### config.mk
export PLATFORM = ihp-sg13g2
export DESIGN_NAME = x7seg_decode
export DESIGN_NICKNAME = d
export VERILOG_FILES = /design/src/rtl/x7seg_pkg.sv /design/src/rtl/seg_to_hex.sv /design/src/rtl/x7seg_decode.sv
export SDC_FILE = /design/constraint.sdc
export NUM_CORES = 1
export LEC_CHECK = 0
export BUFFER_PORTS_ARGS = -buffer_cell sg13g2_buf_2
export CAP_MARGIN = 40
export CORE_UTILIZATION = 52
export DETAILED_ROUTE_END_ITERATION = 7
export PLACE_DENSITY_LB_ADDON = 0.3
export SETUP_SLACK_MARGIN = 0.4
export SYNTH_ARGS = -nofsm -noshare
export SYNTH_HDL_FRONTEND = slang
export SYNTH_SLANG_ARGS = --single-unit
### constraint.sdc
create_clock -name clk -period 1.5 [get_ports clk]
set_clock_uncertainty 0.2 [all_clocks]
set_input_delay 0 -clock clk [delete_from_list [all_inputs] [get_ports clk]]
set_output_delay 0 -clock clk [all_outputs]
set_load 0.01 [all_outputs]
### src/rtl/x7seg_pkg.sv
// Shared definitions for the 7-segment display path: the segment encoding
// of each hex digit (active-low, bit 6 = a ... bit 0 = g), the decoder
// state encoding and a nibble-mask helper.
package x7seg_pkg;

    localparam int unsigned NUM_DIGITS = 4;

    localparam logic [6:0] SEG_0 = 7'b0000001;
    localparam logic [6:0] SEG_1 = 7'b1001111;
    localparam logic [6:0] SEG_2 = 7'b0010010;
    localparam logic [6:0] SEG_3 = 7'b0000110;
    localparam logic [6:0] SEG_4 = 7'b1001100;
    localparam logic [6:0] SEG_5 = 7'b0100100;
    localparam logic [6:0] SEG_6 = 7'b0100000;
    localparam logic [6:0] SEG_7 = 7'b0001111;
    localparam logic [6:0] SEG_8 = 7'b0000000;
    localparam logic [6:0] SEG_9 = 7'b0000100;
    localparam logic [6:0] SEG_A = 7'b0001000;
    localparam logic [6:0] SEG_B = 7'b1100000;
    localparam logic [6:0] SEG_C = 7'b0110001;
    localparam logic [6:0] SEG_D = 7'b1000010;
    localparam logic [6:0] SEG_E = 7'b0110000;
    localparam logic [6:0] SEG_F = 7'b0111000;

    typedef enum logic [1:0] {
        WAIT_STABLE = 2'd0,
        SAMPLE      = 2'd1,
        HOLD        = 2'd2
    } state_t;

    // Expand a per-digit mask into a per-bit mask over the packed nibbles.
    function automatic logic [4*NUM_DIGITS-1:0] nibble_mask(input logic [NUM_DIGITS-1:0] mask);
        logic [4*NUM_DIGITS-1:0] m;
        m = {(4*NUM_DIGITS){1'b0}};
        for (int i = 0; i < NUM_DIGITS; i++) begin
            m[4*i +: 4] = {4{mask[i]}};
        end
        return m;
    endfunction

endpackage

### src/rtl/seg_to_hex.sv
// Reverse lookup of an active-low segment pattern to its hex nibble.
// Patterns outside the shared table give nibble 0 with ok low.
module seg_to_hex
    import x7seg_pkg::*;
(
    input  logic [6:0] a_to_g,
    output logic [3:0] nibble,
    output logic       ok
);

    // Table lookup; unknown patterns fall through to the default.
    always_comb begin
        nibble = 4'h0;
        ok     = 1'b1;
        case (a_to_g)
            SEG_0:   nibble = 4'h0;
            SEG_1:   nibble = 4'h1;
            SEG_2:   nibble = 4'h2;
            SEG_3:   nibble = 4'h3;
            SEG_4:   nibble = 4'h4;
            SEG_5:   nibble = 4'h5;
            SEG_6:   nibble = 4'h6;
            SEG_7:   nibble = 4'h7;
            SEG_8:   nibble = 4'h8;
            SEG_9:   nibble = 4'h9;
            SEG_A:   nibble = 4'hA;
            SEG_B:   nibble = 4'hB;
            SEG_C:   nibble = 4'hC;
            SEG_D:   nibble = 4'hD;
            SEG_E:   nibble = 4'hE;
            SEG_F:   nibble = 4'hF;
            default: begin
                nibble = 4'h0;
                ok     = 1'b0;
            end
        endcase
    end

endmodule

### src/rtl/x7seg_decode.sv
// Recovers the value shown on a multiplexed 7-segment display by watching
// its anode and segment lines. Each digit dwell is sampled once after the
// lines have been stable for STABLE_CYC cycles; once every digit in
// DIGIT_MASK has been seen the assembled value is published on x.
module x7seg_decode
    import x7seg_pkg::*;
#(
    parameter int unsigned              STABLE_CYC = 4,
    parameter int unsigned              TIMEOUT    = 65535,
    parameter logic [NUM_DIGITS-1:0]    DIGIT_MASK = 4'b0011
) (
    input  logic                        clk,
    input  logic                        clr,
    input  logic [6:0]                  a_to_g,
    input  logic [NUM_DIGITS-1:0]       an,
    output logic [4*NUM_DIGITS-1:0]     x,
    output logic                        valid,
    output logic                        err,
    output logic                        stale
);

    localparam int unsigned STAB_W = $clog2(STABLE_CYC + 1);
    localparam int unsigned TO_W   = $clog2(TIMEOUT + 1);
    localparam logic [STAB_W-1:0] STAB_MAX = STAB_W'(STABLE_CYC);
    localparam logic [STAB_W-1:0] STAB_ONE = STAB_W'(1);
    localparam logic [TO_W-1:0]   TO_MAX   = TO_W'(TIMEOUT);
    localparam logic [TO_W-1:0]   TO_LAST  = TO_W'(TIMEOUT - 1);
    localparam logic [TO_W-1:0]   TO_ONE   = TO_W'(1);
    localparam logic [4*NUM_DIGITS-1:0] X_MASK = nibble_mask(DIGIT_MASK);

    logic [NUM_DIGITS-1:0]   r_an_s1, r_an_s2, r_an_prev;
    logic [6:0]              r_seg_s1, r_seg_s2, r_seg_prev;
    logic [STAB_W-1:0]       r_stab_cnt;
    logic [TO_W-1:0]         r_to_cnt;
    state_t                  r_state;
    logic [1:0]              r_smp_dig;
    logic [6:0]              r_smp_seg;
    logic [4*NUM_DIGITS-1:0] r_slots;
    logic [NUM_DIGITS-1:0]   r_seen;
    logic                    r_ferr;
    logic [4*NUM_DIGITS-1:0] r_x;
    logic                    r_valid;
    logic                    r_err;
    logic                    r_stale;

    logic                    w_an_chg;
    logic                    w_chg;
    logic [STAB_W-1:0]       w_stab_next;
    logic [1:0]              w_digit;
    logic                    w_onehot;
    logic                    w_go;
    logic                    w_sample;
    logic                    w_complete;
    logic                    w_to_fire;
    logic [3:0]              w_nib;
    logic                    w_ok;
    logic [NUM_DIGITS-1:0]   w_seen_next;
    logic                    w_ferr_next;

    seg_to_hex u_seg_to_hex (
        .a_to_g (r_smp_seg),
        .nibble (w_nib),
        .ok     (w_ok)
    );

    // Two-flop synchronizers plus a third copy used only for change detection.
    always_ff @(posedge clk or negedge clr) begin
        if (!clr) begin
            r_an_s1    <= {NUM_DIGITS{1'b1}};
            r_an_s2    <= {NUM_DIGITS{1'b1}};
            r_an_prev  <= {NUM_DIGITS{1'b1}};
            r_seg_s1   <= 7'b1111111;
            r_seg_s2   <= 7'b1111111;
            r_seg_prev <= 7'b1111111;
        end else begin
            r_an_s1    <= an;
            r_an_s2    <= r_an_s1;
            r_an_prev  <= r_an_s2;
            r_seg_s1   <= a_to_g;
            r_seg_s2   <= r_seg_s1;
            r_seg_prev <= r_seg_s2;
        end
    end

    // Change detection and next stability count (restarts at 0, saturates).
    always_comb begin
        w_an_chg = (r_an_s2 != r_an_prev);
        w_chg    = w_an_chg || (r_seg_s2 != r_seg_prev);
        if (w_chg) begin
            w_stab_next = {STAB_W{1'b0}};
        end else if (r_stab_cnt == STAB_MAX) begin
            w_stab_next = STAB_MAX;
        end else begin
            w_stab_next = r_stab_cnt + STAB_ONE;
        end
    end

    // Stability counter register.
    always_ff @(posedge clk or negedge clr) begin
        if (!clr) begin
            r_stab_cnt <= {STAB_W{1'b0}};
        end else begin
            r_stab_cnt <= w_stab_next;
        end
    end

    // Which single digit is selected; blanking and multi-select are rejected.
    always_comb begin
        w_digit  = 2'd0;
        w_onehot = 1'b1;
        case (r_an_s2)
            4'b1110: w_digit = 2'd0;
            4'b1101: w_digit = 2'd1;
            4'b1011: w_digit = 2'd2;
            4'b0111: w_digit = 2'd3;
            default: begin
                w_digit  = 2'd0;
                w_onehot = 1'b0;
            end
        endcase
    end

    // The FSM leaves WAIT_STABLE on the same edge the counter reaches its limit.
    assign w_go       = (r_state == WAIT_STABLE) && (w_stab_next == STAB_MAX)
                        && w_onehot && DIGIT_MASK[w_digit];
    assign w_sample   = (r_state == SAMPLE);
    assign w_complete = ((r_seen & DIGIT_MASK) == DIGIT_MASK);
    assign w_to_fire  = !w_sample && (r_to_cnt == TO_LAST);

    // Dwell FSM: latch the stable digit, sample it once, hold until an moves.
    always_ff @(posedge clk or negedge clr) begin
        if (!clr) begin
            r_state   <= WAIT_STABLE;
            r_smp_dig <= 2'd0;
            r_smp_seg <= 7'b1111111;
        end else begin
            case (r_state)
                WAIT_STABLE: begin
                    if (w_go) begin
                        r_state   <= SAMPLE;
                        r_smp_dig <= w_digit;
                        r_smp_seg <= r_seg_s2;
                    end else begin
                        r_state   <= WAIT_STABLE;
                    end
                end
                SAMPLE:  r_state <= w_an_chg ? WAIT_STABLE : HOLD;
                HOLD:    r_state <= w_an_chg ? WAIT_STABLE : HOLD;
                default: r_state <= WAIT_STABLE;
            endcase
        end
    end

    // Frame bookkeeping: completion or timeout clears, a sample then adds its digit.
    always_comb begin
        w_seen_next = r_seen;
        w_ferr_next = r_ferr;
        if (w_complete || w_to_fire) begin
            w_seen_next = {NUM_DIGITS{1'b0}};
            w_ferr_next = 1'b0;
        end else begin
            w_seen_next = r_seen;
            w_ferr_next = r_ferr;
        end
        if (w_sample) begin
            w_seen_next[r_smp_dig] = 1'b1;
            w_ferr_next            = w_ferr_next | ~w_ok;
        end else begin
            w_seen_next = w_seen_next;
        end
    end

    // Digit slots, seen set and frame-error flag.
    always_ff @(posedge clk or negedge clr) begin
        if (!clr) begin
            r_slots <= {(4*NUM_DIGITS){1'b0}};
            r_seen  <= {NUM_DIGITS{1'b0}};
            r_ferr  <= 1'b0;
        end else begin
            if (w_sample) begin
                r_slots[{r_smp_dig, 2'b00} +: 4] <= w_nib;
            end else begin
                r_slots <= r_slots;
            end
            r_seen <= w_seen_next;
            r_ferr <= w_ferr_next;
        end
    end

    // Cycles since the last accepted digit, saturating at TIMEOUT.
    always_ff @(posedge clk or negedge clr) begin
        if (!clr) begin
            r_to_cnt <= {TO_W{1'b0}};
        end else if (w_sample) begin
            r_to_cnt <= {TO_W{1'b0}};
        end else if (r_to_cnt != TO_MAX) begin
            r_to_cnt <= r_to_cnt + TO_ONE;
        end else begin
            r_to_cnt <= r_to_cnt;
        end
    end

    // Published outputs; a completing frame takes priority over a timeout.
    always_ff @(posedge clk or negedge clr) begin
        if (!clr) begin
            r_x     <= {(4*NUM_DIGITS){1'b0}};
            r_valid <= 1'b0;
            r_err   <= 1'b0;
            r_stale <= 1'b0;
        end else if (w_complete) begin
            r_x     <= r_slots & X_MASK;
            r_valid <= 1'b1;
            r_err   <= r_ferr;
            r_stale <= 1'b0;
        end else if (w_to_fire) begin
            r_valid <= 1'b0;
            r_stale <= 1'b1;
        end else begin
            r_valid <= 1'b0;
        end
    end

    assign x     = r_x;
    assign valid = r_valid;
    assign err   = r_err;
    assign stale = r_stale;

endmodule

### ihp-sg13g2_excerpts/config.mk
# Excerpt of ihp-sg13g2/config.mk
# A value set with ?= is a default, which the design's own settings replace.
export DONT_USE_CELLS += \
sg13g2_lgcp_1 \
sg13g2_sighold \
sg13g2_slgcp_1 \
sg13g2_dfrbp_2
export IO_PLACER_V ?= Metal2
export IO_PLACER_H ?= Metal3
export MIN_ROUTING_LAYER    ?= Metal2
export MAX_ROUTING_LAYER    ?= Metal5
### ihp-sg13g2_excerpts/tech.lef
# Excerpt of ihp-sg13g2/lef/sg13g2_tech.lef
LAYER Metal2
  TYPE ROUTING ;
  DIRECTION VERTICAL ;
  PITCH 0.48 ;
  WIDTH 0.20 ;
END Metal2
LAYER Metal3
  TYPE ROUTING ;
  DIRECTION HORIZONTAL ;
  PITCH 0.42 ;
  WIDTH 0.20 ;
END Metal3
LAYER Metal4
  TYPE ROUTING ;
  DIRECTION VERTICAL ;
  PITCH 0.48 ;
  WIDTH 0.20 ;
END Metal4
LAYER Metal5
  TYPE ROUTING ;
  DIRECTION HORIZONTAL ;
  PITCH 0.42 ;
  WIDTH 0.20 ;
END Metal5
# Excerpt of ihp-sg13g2/lef/sg13g2_stdcell.lef
SITE CoreSite
  CLASS CORE ;
  SIZE 0.48 BY 3.78 ;
END CoreSite
### ihp-sg13g2_excerpts/setRC.tcl
# Excerpt of ihp-sg13g2/setRC.tcl
# Resistance in kohm and capacitance in pF, per um of wire. Final timing uses extracted values instead.
set_layer_rc -layer Metal2 -resistance 2.53519E-03 -capacitance 1.69121E-04
set_layer_rc -layer Metal3 -resistance 1.54329E-03 -capacitance 1.82832E-04
set_layer_rc -layer Metal4 -resistance 6.31424E-04 -capacitance 1.66454E-04
set_layer_rc -layer Metal5 -resistance 6.84051E-04 -capacitance 8.57431E-05
set_wire_rc -signal -resistance 2.07259E-03 -capacitance 1.73072E-04
set_wire_rc -clock -resistance 2.48603E-03 -capacitance 1.44812E-04
### ihp-sg13g2_excerpts/cells.lib
/* Excerpt of the cell library that the flow read, with its values unchanged. Cells: for some kinds
   of gate, the type with the most total area after synthesis of run 1. It also covers part of the
   worst setup path after layout of run 1. Delay tables are given for some arcs of that path, cut to
   the rows and columns near its slews and loads. Where several tables fit an arc's edges, the
   slowest sets its delay; tables that set no delay on this path are left out. Further tables are
   examples, with their first few index points only. Everything else is left out. */
/* ihp-sg13g2/lib/sg13g2_stdcell_typ_1p20V_25C.lib */
library (sg13g2_stdcell_typ_1p20V_25C) {
  delay_model : table_lookup;
  capacitive_load_unit (1,pf);
  leakage_power_unit : "1pW";
  time_unit : "1ns";
  voltage_unit : "1V";
  nom_temperature : 25;
  nom_voltage : 1.2;
  operating_conditions (sg13g2_stdcell_typ_1p20V_25C) {
    process : 1;
    temperature : 25;
    voltage : 1.2;
  }
  power_lut_template (POWER_7x7ds1) {
    variable_1 : input_transition_time;
    variable_2 : total_output_net_capacitance;
  }
  lu_table_template (TIMING_DELAY_7x7ds1) {
    variable_1 : input_net_transition;
    variable_2 : total_output_net_capacitance;
  }
  power_lut_template (passive_POWER_7x1ds1) {
    variable_1 : input_transition_time;
  }
  cell (sg13g2_and2_1) {
    area : 9.072;
    pin (X) {
      direction : "output";
      function : "(A*B)";
      max_capacitance : 0.3;
      timing () {
        related_pin : "A";
        timing_sense : positive_unate;
        timing_type : combinational;
        cell_rise (TIMING_DELAY_7x7ds1) {
          index_1 ("0.0186, 0.0966");
          index_2 ("0.001, 0.0234, 0.039");
          values ( \
            "0.0662975, 0.135082, 0.178785", \
            "0.0984872, 0.168245, 0.211872" \
          );
        }
      }
    }
    pin (A) {
      direction : "input";
      capacitance : 0.00254256;
    }
    pin (B) {
      direction : "input";
      capacitance : 0.00253612;
    }
  }
  cell (sg13g2_buf_1) {
    area : 7.2576;
    pin (X) {
      direction : "output";
      function : "A";
      max_capacitance : 0.3;
      timing () {
        related_pin : "A";
        timing_sense : positive_unate;
        timing_type : combinational;
        cell_rise (TIMING_DELAY_7x7ds1) {
          index_1 ("0.0186, 0.0966, 0.174, 0.3294");
          index_2 ("0.001, 0.0234");
          values ( \
            "0.0497009, 0.115315", \
            "0.0829743, 0.149228", \
            "0.103788, 0.170779", \
            "0.132908, 0.202704" \
          );
        }
      }
    }
    pin (A) {
      direction : "input";
      capacitance : 0.00226339;
    }
  }
  cell (sg13g2_dfrbpq_1) {
    area : 48.9888;
    cell_leakage_power : 510.516;
    pin (Q) {
      direction : "output";
      function : "IQ";
      max_capacitance : 0.3;
    }
    pin (CLK) {
      direction : "input";
      capacitance : 0.00276968;
      internal_power () {
        rise_power (passive_POWER_7x1ds1) {
          index_1 ("0.0186, 0.0966");
          values ( \
            "0.0110468, 0.0106605" \
          );
        }
      }
    }
    pin (D) {
      direction : "input";
      capacitance : 0.00141962;
    }
    pin (RESET_B) {
      direction : "input";
      capacitance : 0.00508666;
    }
    ff (IQ,IQN) {
      clear : "RESET_B'";
      clocked_on : "CLK";
      next_state : "D";
    }
  }
  cell (sg13g2_dfrbpq_2) {
    area : 50.8032;
    pin (Q) {
      direction : "output";
      function : "IQ";
      max_capacitance : 0.6;
      timing () {
        related_pin : "CLK";
        timing_sense : non_unate;
        timing_type : rising_edge;
        cell_fall (TIMING_DELAY_7x7ds1) {
          index_1 ("0.0186, 0.0966");
          index_2 ("0.001, 0.0468");
          values ( \
            "0.166796, 0.229169", \
            "0.204373, 0.266674" \
          );
        }
      }
    }
    pin (CLK) {
      direction : "input";
      capacitance : 0.00277906;
    }
    pin (D) {
      direction : "input";
      capacitance : 0.00142328;
    }
    pin (RESET_B) {
      direction : "input";
      capacitance : 0.00513072;
    }
    ff (IQ,IQN) {
      clear : "RESET_B'";
      clocked_on : "CLK";
      next_state : "D";
    }
  }
  cell (sg13g2_mux2_1) {
    area : 18.144;
    cell_leakage_power : 246.339;
    pin (X) {
      direction : "output";
      function : "(!S*A0)+(S*A1)";
      max_capacitance : 0.3;
      internal_power () {
        related_pin : "S";
        rise_power (POWER_7x7ds1) {
          index_1 ("0.0186, 0.0966, 0.174");
          index_2 ("0.001, 0.0234");
          values ( \
            "0.00907677, 0.00945737", \
            "0.00898543, 0.00934673", \
            "0.00895423, 0.00924473" \
          );
        }
      }
    }
    pin (A0) {
      direction : "input";
      capacitance : 0.00278055;
    }
    pin (A1) {
      direction : "input";
      capacitance : 0.00288461;
    }
    pin (S) {
      direction : "input";
      capacitance : 0.00505031;
    }
  }
  cell (sg13g2_nor2_1) {
    area : 7.2576;
    cell_leakage_power : 82.9235;
    pin (Y) {
      direction : "output";
      function : "!(A+B)";
      max_capacitance : 0.3;
    }
    pin (A) {
      direction : "input";
      capacitance : 0.00304068;
    }
    pin (B) {
      direction : "input";
      capacitance : 0.00291906;
    }
  }
  cell (sg13g2_nor4_2) {
    area : 21.7728;
    pin (Y) {
      direction : "output";
      function : "!(A+B+C+D)";
      max_capacitance : 0.6;
      timing () {
        related_pin : "A";
        timing_sense : negative_unate;
        timing_type : combinational;
        cell_rise (TIMING_DELAY_7x7ds1) {
          index_1 ("0.0186, 0.0966, 0.174");
          index_2 ("0.001, 0.0468");
          values ( \
            "0.111204, 0.386114", \
            "0.13666, 0.41212", \
            "0.153314, 0.431654" \
          );
        }
      }
    }
    pin (A) {
      direction : "input";
      capacitance : 0.00575888;
    }
    pin (B) {
      direction : "input";
      capacitance : 0.00571716;
    }
    pin (C) {
      direction : "input";
      capacitance : 0.00567206;
    }
    pin (D) {
      direction : "input";
      capacitance : 0.00553397;
    }
  }
  cell (sg13g2_xor2_1) {
    area : 14.5152;
    pin (X) {
      direction : "output";
      function : "(A^B)";
      max_capacitance : 0.3;
      timing () {
        related_pin : "B";
        timing_sense : positive_unate;
        timing_type : combinational;
        when : "!A";
        cell_fall (TIMING_DELAY_7x7ds1) {
          index_1 ("0.0186, 0.0966, 0.174");
          index_2 ("0.001, 0.0234");
          values ( \
            "0.0809645, 0.141876", \
            "0.112178, 0.174534", \
            "0.133433, 0.197358" \
          );
        }
      }
    }
    pin (A) {
      direction : "input";
      capacitance : 0.00574527;
    }
    pin (B) {
      direction : "input";
      capacitance : 0.00513561;
    }
  }
}
Use of the excerpt's cells after synthesis of run 1
{"lib_cell": "dfrbpq_1", "count": 85, "area_um2": 4164.0}
{"lib_cell": "mux2_1", "count": 23, "area_um2": 417.3}
{"lib_cell": "nor2_1", "count": 27, "area_um2": 196.0}
{"lib_cell": "xor2_1", "count": 13, "area_um2": 188.7}
{"lib_cell": "buf_1", "count": 17, "area_um2": 123.4}
{"lib_cell": "and2_1", "count": 9, "area_um2": 81.6}
{"lib_cell": "nor4_2", "count": 2, "area_um2": 43.5}
{"lib_cell": "other types (22)", "count": 139, "area_um2": 1279.1}
{"lib_cell": "total", "count": 315, "area_um2": 6493.7}

Cell delays on the worst setup path of the routed design of run 1
Loads are pin plus wire capacitance. Wire resistance can move a delay away from a plain table lookup.
{"block": "layout_path_start", "path_kind": "reg-to-reg", "launch_clock_arrival_ns": 0.3351}
{"lib_cell": "dfrbpq_2", "pins": "CLK to Q", "edges": "rise to fall", "wire_delay_in_ns": 0.0000, "input_slew_ns": 0.0343, "load_cap_pF": 0.0148, "arc_delay_ns": 0.1930, "out_arrival_ns": 0.5281}
{"lib_cell": "xor2_1", "pins": "B to X", "edges": "fall to fall", "wire_delay_in_ns": 0.0001, "input_slew_ns": 0.0356, "load_cap_pF": 0.0077, "arc_delay_ns": 0.1060, "out_arrival_ns": 0.6343}
{"lib_cell": "nor4_2", "pins": "A to Y", "edges": "fall to rise", "wire_delay_in_ns": 0.0001, "input_slew_ns": 0.0657, "load_cap_pF": 0.0059, "arc_delay_ns": 0.1561, "out_arrival_ns": 0.7905}
{"lib_cell": "buf_1", "pins": "A to X", "edges": "rise to rise", "wire_delay_in_ns": 0.0000, "input_slew_ns": 0.1137, "load_cap_pF": 0.0044, "arc_delay_ns": 0.0976, "out_arrival_ns": 0.8880}
{"lib_cell": "buf_1", "pins": "A to X", "edges": "rise to rise", "wire_delay_in_ns": 0.0001, "input_slew_ns": 0.0309, "load_cap_pF": 0.0050, "arc_delay_ns": 0.0668, "out_arrival_ns": 0.9549}
{"lib_cell": "buf_1", "pins": "A to X", "edges": "rise to rise", "wire_delay_in_ns": 0.0000, "input_slew_ns": 0.0302, "load_cap_pF": 0.0042, "arc_delay_ns": 0.0640, "out_arrival_ns": 1.0189}
{"lib_cell": "buf_1", "pins": "A to X", "edges": "rise to rise", "wire_delay_in_ns": 0.0000, "input_slew_ns": 0.0270, "load_cap_pF": 0.0070, "arc_delay_ns": 0.0707, "out_arrival_ns": 1.0897}
{"lib_cell": "buf_1", "pins": "A to X", "edges": "rise to rise", "wire_delay_in_ns": 0.0001, "input_slew_ns": 0.0374, "load_cap_pF": 0.0080, "arc_delay_ns": 0.0782, "out_arrival_ns": 1.1680}
{"lib_cell": "buf_1", "pins": "A to X", "edges": "rise to rise", "wire_delay_in_ns": 0.0001, "input_slew_ns": 0.0417, "load_cap_pF": 0.0035, "arc_delay_ns": 0.0668, "out_arrival_ns": 1.2349}
{"lib_cell": "buf_1", "pins": "A to X", "edges": "rise to rise", "wire_delay_in_ns": 0.0000, "input_slew_ns": 0.0248, "load_cap_pF": 0.0073, "arc_delay_ns": 0.0707, "out_arrival_ns": 1.3057}
{"lib_cell": "buf_1", "pins": "A to X", "edges": "rise to rise", "wire_delay_in_ns": 0.0001, "input_slew_ns": 0.0385, "load_cap_pF": 0.0036, "arc_delay_ns": 0.0657, "out_arrival_ns": 1.3715}
{"lib_cell": "buf_1", "pins": "A to X", "edges": "rise to rise", "wire_delay_in_ns": 0.0000, "input_slew_ns": 0.0251, "load_cap_pF": 0.0052, "arc_delay_ns": 0.0646, "out_arrival_ns": 1.4361}
{"lib_cell": "buf_1", "pins": "A to X", "edges": "rise to rise", "wire_delay_in_ns": 0.0001, "input_slew_ns": 0.0305, "load_cap_pF": 0.0042, "arc_delay_ns": 0.0642, "out_arrival_ns": 1.5004}
{"lib_cell": "and2_1", "pins": "A to X", "edges": "rise to rise", "wire_delay_in_ns": 0.0000, "input_slew_ns": 0.0272, "load_cap_pF": 0.0020, "arc_delay_ns": 0.0728, "out_arrival_ns": 1.5733}
{"block": "layout_capture", "arrival_time_ns": 1.5733, "required_time_ns": 1.5232, "setup_slack_ns": -0.0501}

==> impl_metrics.json, run 1 <==
{
  "rsz0062_at_grt": "yes",
  "row_count": 29,
  "synth_top_area_cell": "dfrbpq_1",
  "cp-startpoint": "r_an_s2[2]$_DFF_PN1_",
  "maxCapViolCount": 0,
  "hold_class": "reg2reg",
  "cp_slowest_cell": "dfrbpq_2",
  "grt_pass1_wl_mm": 16.6,
  "ir_worst_vdd_uv": 4710,
  "synth_top_area_share": 0.641,
  "numCtsBuffers": 17,
  "worstReg2RegStart": "r_an_s2[2]$_DFF_PN1_",
  "pin_count": 32,
  "cts.clk_slew.worst_paths_ns": 0.03,
  "seqPwrFrac": 0.661,
  "fin_crit_sh": 1.03,
  "avgRoutedWirePerCell_um": 22.1,
  "wl_mm": 10.3,
  "power_density_nw_per_um2": 540,
  "arrival_ns": 1.57,
  "synth-seq-area-share": 0.641,
  "hold_viol_final": 2,
  "hold_end": "r_an_s2[0]$_DFF_PN1_",
  "combinationalPowerShare": 0.030,
  "hold_slack_ns": -0.00140,
  "areaGrowthSynthToFinish_pct": 33.1,
  "vias": 2647,
  "core_um2": 12200,
  "rr_worst_depth": 13,
  "critPathMaxFanout": 3,
  "cp_cell_sequence": "xor2_1, nor4_2, buf_1, buf_1, buf_1, buf_1, buf_1, buf_1, buf_1, buf_1, buf_1, buf_1, and2_1",
  "die_w_um": 147,
  "syn_avg_cell_area_um2": 20.6,
  "p_clk_frac": 0.310,
  "nets": 469,
  "setup_viol": 8,
  "gp_congestion": 0.471,
  "root_buffer": "buf_4",
  "min-delay-start": "r_an_s1[0]$_DFF_PN1_",
  "violations": "hold timing, fanout limit, setup timing",
  "drive_above_1_share": 0.265,
  "postRouteAntennaNets": 0,
  "io_buffers": 23,
  "firstDrtPassIters": 5,
  "netlist_top_cells_count": "dfrbpq_1 (85), nor2_1 (27), mux2_1 (23), inv_1 (21), buf_1 (17)",
  "fill_cells": 508,
  "clock-sinks": 85,
  "drv_fanout": 1,
  "setup.worst_path.class": "reg2reg",
  "synth_cell_types": 29,
  "track_usage": 0.0682,
  "p_int_mw": 4.00,
  "worstMarginPinSlew_ns": 0.266,
  "whs_path_depth": 0,
  "path_depth": 13,
  "n_antenna_cell": 0,
  "viasPerCell": 5.66,
  "power_switching_uw": 667,
  "leakagePower_nw": 293,
  "ys.flop_type": "dfrbpq_1",
  "synth.most_common_cell": "dfrbpq_1",
  "cp-end-kind": "flop",
  "reg2reg_to": "r_state[1]$_DFF_PN0_",
  "ys_ff_latch": 85,
  "first_iter_violations": 186,
  "regArea_um2": 4190,
  "grt_pass1_vias": 2694,
  "cts_htree_levels": 4,
  "placedInstanceArea_um2": 6950,
  "relSlewSlack": 0.894,
  "instances_no_fill": 468,
  "yosys-top-cells-area": "dfrbpq_1 (64%), mux2_1 (6.4%), nor2_1 (3.0%)",
  "overflow": 0,
  "setup_slack_ns": -0.0501,
  "clockBufferDepth": 2,
  "regToRegSetupSlack_ns": -0.05,
  "startpoint_type": "flop",
  "cpPeakStageDelay_ns": 0.19,
  "netlist_area_um2": 6490,
  "outcome": "finished with violations",
  "antenna_found_initial": 0,
  "synthCells": 315,
  "n_tap_cell": 0,
  "crit_required_ns": 1.52,
  "dp_cells": 360,
  "die-height_um": 147,
  "drc": 0,
  "hpwl_mm": 6.42,
  "die_area_um2": 21500,
  "fin_crit_ns": 1.55,
  "crit_family": "buffers and inverters",
  "worstPathBufferInverterCount": 10,
  "power.total_mw": 4.66,
  "fin_area_um2": 8640,
  "cts_tree": "built",
  "worst_path_most_repeated_cell": "buf_1",
  "multi_input_area_um2": 2330,
  "yosys_warnings": 1,
  "clk_latency_ns": 0.34,
  "max_freq_ghz": 0.645,
  "slew_viol_final": 0,
  "switching_share": 0.143,
  "start_util": 0.532,
  "finalSetupTns_ns": -0.0822,
  "grt_start_max_net_pins": 17
}
==> final cells by class <==
class                           count  area share
Sequential cell                    85       0.485
Multi-Input combinational cell    190       0.269
Timing Repair Buffer              133       0.171
Clock buffer                       20      0.0479
Inverter                           21      0.0132
Clock inverter                     11     0.00693
Tie cell                            8     0.00672
==> sequential cells by signal, indices dropped and copies added, names as in the netlist, 2 cells and up <==
register    count
x               8
r_stab_cnt      3
r_seg_s1        7
r_slots         8
r_an_prev       4
r_an_s1         4
r_smp_dig       2
r_state         2
r_smp_seg       7
r_seg_s2        7
r_an_s2         4
r_seg_prev      7
r_to_cnt       16
r_seen          2
==> layout by cell type (no fill, tap or decap), types with 2 or more instances in the layout <==
master          n
or2_1           2
nand3b_1        2
nor4_2         10
buf_8          26
o21ai_1        11
a22oi_1         2
nor2b_1         6
nand3_1        14
buf_1          60
nand2b_1        4
nand2_1        14
dfrbpq_1       70
nand2_2         2
a21oi_2         6
nor2_2         10
nor2b_2         4
nor3_1          2
dfrbpq_2       15
buf_2          34
inv_1          32
and2_1          9
tielo           8
a21o_1          2
xor2_1         13
nor3_2         12
a21oi_1         8
dlygate4sd3_1  30
buf_4           3
nand4_1         2
xnor2_1         8
nor2_1         17
mux2_1         23
==> per-stage QoR <==
stage / hold WS (ns) / setup WS (ns) / util
floorplan: -0.149 / 0.102 / -
global placement: -0.0923 / 0.0558 / 0.569
detailed placement: -0.0911 / -0.0224 / 0.569
CTS: 0.000678 / 0.0197 / 0.689
global route: 0.00350 / -0.129 / 0.708
finish: -0.00140 / -0.0501 / 0.708
==> per-layer routing <==
layer	up-vias	track usage	wire, um
Metal3	64	0.0928	3960
Metal1	1401	-	-
Metal4	0	0	223
Metal2	1182	0.193	6160
Metal5	-	0	0
==> how the worst max path moves through the flow <==
| stage | endpoint | slack [ns] |
|---|---|---|
| after CTS | r_smp_seg[0]$_DFFE_PN1P_ | 0.02 |
| after detailed placement | r_smp_seg[0]$_DFFE_PN1P_ | -0.02 |
| after global routing | r_state[1]$_DFF_PN0_ | -0.13 |
| after global placement | r_smp_seg[3]$_DFFE_PN1P_ | 0.06 |
| final | r_state[1]$_DFF_PN0_ | -0.05 |
| after floorplan | r_smp_seg[5]$_DFFE_PN1P_ | 0.10 |
==> logic make-up after synthesis <==
group	Yosys count	synth area share
xor gates and xnor gates	21	0.0469
other	1	0.00112
and+or+nand+nor	117	0.164
muxes	23	0.0643
buffers and inverters	39	0.0402
DFF	85	0.641
AOI/OAI and AO/OA	29	0.0422
==> power by group through the flow <==
stage	Clock [mW]	Sequential [mW]	Combinational (mW)
after floorplan	0	3.11	0.0293
after global placement	0	3.11	0.0771
after detailed placement	0	3.11	0.0785
after CTS	1.48	3.08	0.132
after global routing	1.57	3.08	0.151
final	1.44	3.08	0.139
==> what timing repair did <==
| item | 4_1_cts | 5_1_grt |
|---|---|---|
| setup buffers | 40 | 7 |
| hold buffers | 29 | 1 |
| pin swaps | 25 | 17 |
| gates resized for setup | 37 | 30 |
| endpoints found under the hold margin | 50 | 1 |
| cloned | 0 | 0 |
| setup endpoints to repair | 40 | 49 |
(Power assumes the default switching activity.)
==> run 2: changes to the inputs <==
--- a/config.mk
+++ b/config.mk
@@ -7,7 +7,9 @@
 export LEC_CHECK = 0
 export BUFFER_PORTS_ARGS = -buffer_cell sg13g2_buf_2
 export CAP_MARGIN = 40
-export CORE_UTILIZATION = 52
+export CELL_PAD_IN_SITES_DETAIL_PLACEMENT = 0
+export CELL_PAD_IN_SITES_GLOBAL_PLACEMENT = 1
+export CORE_UTILIZATION = 44
 export DETAILED_ROUTE_END_ITERATION = 7
 export PLACE_DENSITY_LB_ADDON = 0.3
 export SETUP_SLACK_MARGIN = 0.4
==> run 2 against run 1 <==
Routed wire length is 0.76% lower. Die area is 14% higher. Maximum frequency is 7.6% higher. The flow finishes with violations (hold timing, fanout limit). Critical path type unchanged. Clock-buffer cell count is 1 lower. Largest cell class unchanged. Cell count is 3.2% higher. Critical endpoint is now r_smp_seg[5]$_DFFE_PN1P_.
==> impl_metrics.json, run 2 (synthesized netlist as in run 1, its figures left out) <==
{
  "leakagePower_nw": 407,
  "row_count": 31,
  "drive_above_1_share": 0.246,
  "critPathMaxFanout": 7,
  "hold_viol_final": 4,
  "avgRoutedWirePerCell_um": 21.3,
  "largest_reg_flops": 16,
  "fin_crit_ns": 1.44,
  "arrival_ns": 1.45,
  "layout_commonest_cell": "buf_1",
  "worst_path_most_repeated_cell": "nor4_2",
  "cpPeakStageDelay_ns": 0.21,
  "worstReg2RegStart": "r_an_s2[3]$_DFF_PN1_",
  "instances_no_fill": 483,
  "nets": 485,
  "violations": "hold timing, fanout limit",
  "die-height_um": 156,
  "setup_slack_ns": 0.0600,
  "cp_cell_sequence": "xor2_1, nor4_2, nand3_1, nor4_2, buf_8, mux2_1",
  "finalSetupTns_ns": 0,
  "ir_worst_vdd_uv": 5630,
  "firstDrtPassIters": 4,
  "core_um2": 14200,
  "seqPwrFrac": 0.664,
  "wl_mm": 10.3,
  "crit_path_end": "r_smp_seg[5]$_DFFE_PN1P_",
  "pin_count": 32,
  "viasPerCell": 5.42,
  "grt_pass1_wl_mm": 17.2,
  "whs_path_depth": 0,
  "power_switching_uw": 654,
  "vias": 2618,
  "worstMarginPinSlew_ns": 0.258,
  "regToRegSetupSlack_ns": 0.06,
  "first_iter_violations": 173,
  "n_tap_cell": 0,
  "startpoint_type": "flop",
  "combinationalPowerShare": 0.028,
  "hold_class": "reg2reg",
  "final_cell_mix": "buf_1 (74), dfrbpq_1 (71), buf_2 (37)",
  "regMostFlops": "r_to_cnt",
  "metal4_length_um": 225,
  "outcome": "finished with violations",
  "die_w_um": 156,
  "start_util": 0.458,
  "n_antenna_cell": 0,
  "root_buffer": "buf_4",
  "drc": 0,
  "pre_cts_ws_ns": 0.0115,
  "cp_slowest_cell": "nor4_2",
  "hpwl_mm": 6.47,
  "cts.clk_slew.worst_paths_ns": 0.03,
  "gp_congestion": 0.481,
  "p_int_mw": 3.98,
  "maxCapViolCount": 0,
  "fin_crit_sh": 0.960,
  "max_freq_ghz": 0.694,
  "antenna_found_initial": 0,
  "clockBufferDepth": 2,
  "hold_slack_ns": -0.00220,
  "clock-sinks": 85,
  "wl_metal3_mm": 4.24,
  "setup.worst_path.class": "reg2reg",
  "power_density_nw_per_um2": 533,
  "die_area_um2": 24500,
  "overflow": 0,
  "slew_viol_final": 0,
  "drv_fanout": 1,
  "cp-end-kind": "flop",
  "dp_cells": 367,
  "areaGrowthSynthToFinish_pct": 34.0,
  "track_usage": 0.0615,
  "cp-startpoint": "r_an_s2[3]$_DFF_PN1_",
  "grt_pass1_vias": 2780,
  "metal2_length_mm": 5.80,
  "setup_viol": 0,
  "relSlewSlack": 0.897,
  "rsz0062_at_grt": "yes",
  "rr_worst_depth": 6,
  "cts_tree": "built",
  "grt_start_max_net_pins": 17,
  "io_buffers": 23,
  "numCtsBuffers": 17,
  "p_clk_frac": 0.308,
  "reg2reg_to": "r_smp_seg[5]$_DFFE_PN1P_",
  "switching_share": 0.141,
  "cts_htree_levels": 4,
  "postRouteAntennaNets": 0,
  "clk_latency_ns": 0.33,
  "crit_required_ns": 1.51
}
-- run 2: cell type report --
type,count,area [um2]
Sequential cell,85,4190
Tie cell,8,58.1
Timing Repair Buffer,149,1590
Clock inverter,11,59.9
Fill cell,691,5470
Inverter,21,114
Clock buffer,19,406
Multi-Input combinational cell,190,2280
-- run 2: power groups by stage --
| stage | logic (mW) | clock network (mW) | registers (mW) |
|---|---|---|---|
| floorplan | 0.0293 | 0 | 3.11 |
| global placement | 0.0780 | 0 | 3.11 |
| detailed placement | 0.0808 | 0 | 3.11 |
| CTS | 0.126 | 1.47 | 3.08 |
| global route | 0.144 | 1.57 | 3.08 |
| finish | 0.131 | 1.43 | 3.08 |
-- run 2: how the worst min path moves through the flow --
stage,startpoint,to,slack (ns)
global placement,a_to_g[3],r_seg_s1[3]$_DFF_PN1_,-0.09
CTS,r_an_s1[2]$_DFF_PN1_,r_an_s2[2]$_DFF_PN1_,0.0001
floorplan,an[0],r_an_s1[0]$_DFF_PN1_,-0.15
global route,r_an_s1[0]$_DFF_PN1_,r_an_s2[0]$_DFF_PN1_,0.005
finish,r_an_s1[0]$_DFF_PN1_,r_an_s2[0]$_DFF_PN1_,-0.002
detailed placement,an[0],r_an_s1[0]$_DFF_PN1_,-0.09
-- run 2: timing repair --
action | 4_1_cts | 5_1_grt
hold buffers | 28 | 1
resized for setup | 38 | 29
endpoints found under the setup margin | 41 | 43
endpoints found under the hold margin | 47 | 1
setup buffers | 42 | 15
pin swaps | 28 | 20
-- run 2: metrics by stage --
| stage | instance area [um2] | utilization | power [mW] |
|---|---|---|---|
| floorplan | 6650 | - | 3.14 |
| global placement | 6980 | 0.492 | 3.18 |
| detailed placement | 6980 | 0.492 | 3.19 |
| CTS | 8390 | 0.592 | 4.67 |
| global route | 8700 | 0.614 | 4.80 |
| finish | 8700 | 0.614 | 4.64 |
-- run 2: critical path: cells and delay by family, from the launching register on --
kind                      cells  cell delay [ns]
and+or+nand+nor               3             0.55
buffers and inverters         1             0.13
DFF                           1             0.19
muxes                         1             0.15
xor gates and xnor gates      1             0.10
-- run 2: routing by layer --
layer	GRT usage	vias to the layer above	share of wire
Metal2	0.156	1147	0.57
Metal1	-	1434	-
Metal3	0.0959	37	0.41
Metal4	0.000934	0	0.022
Metal5	0	-	0
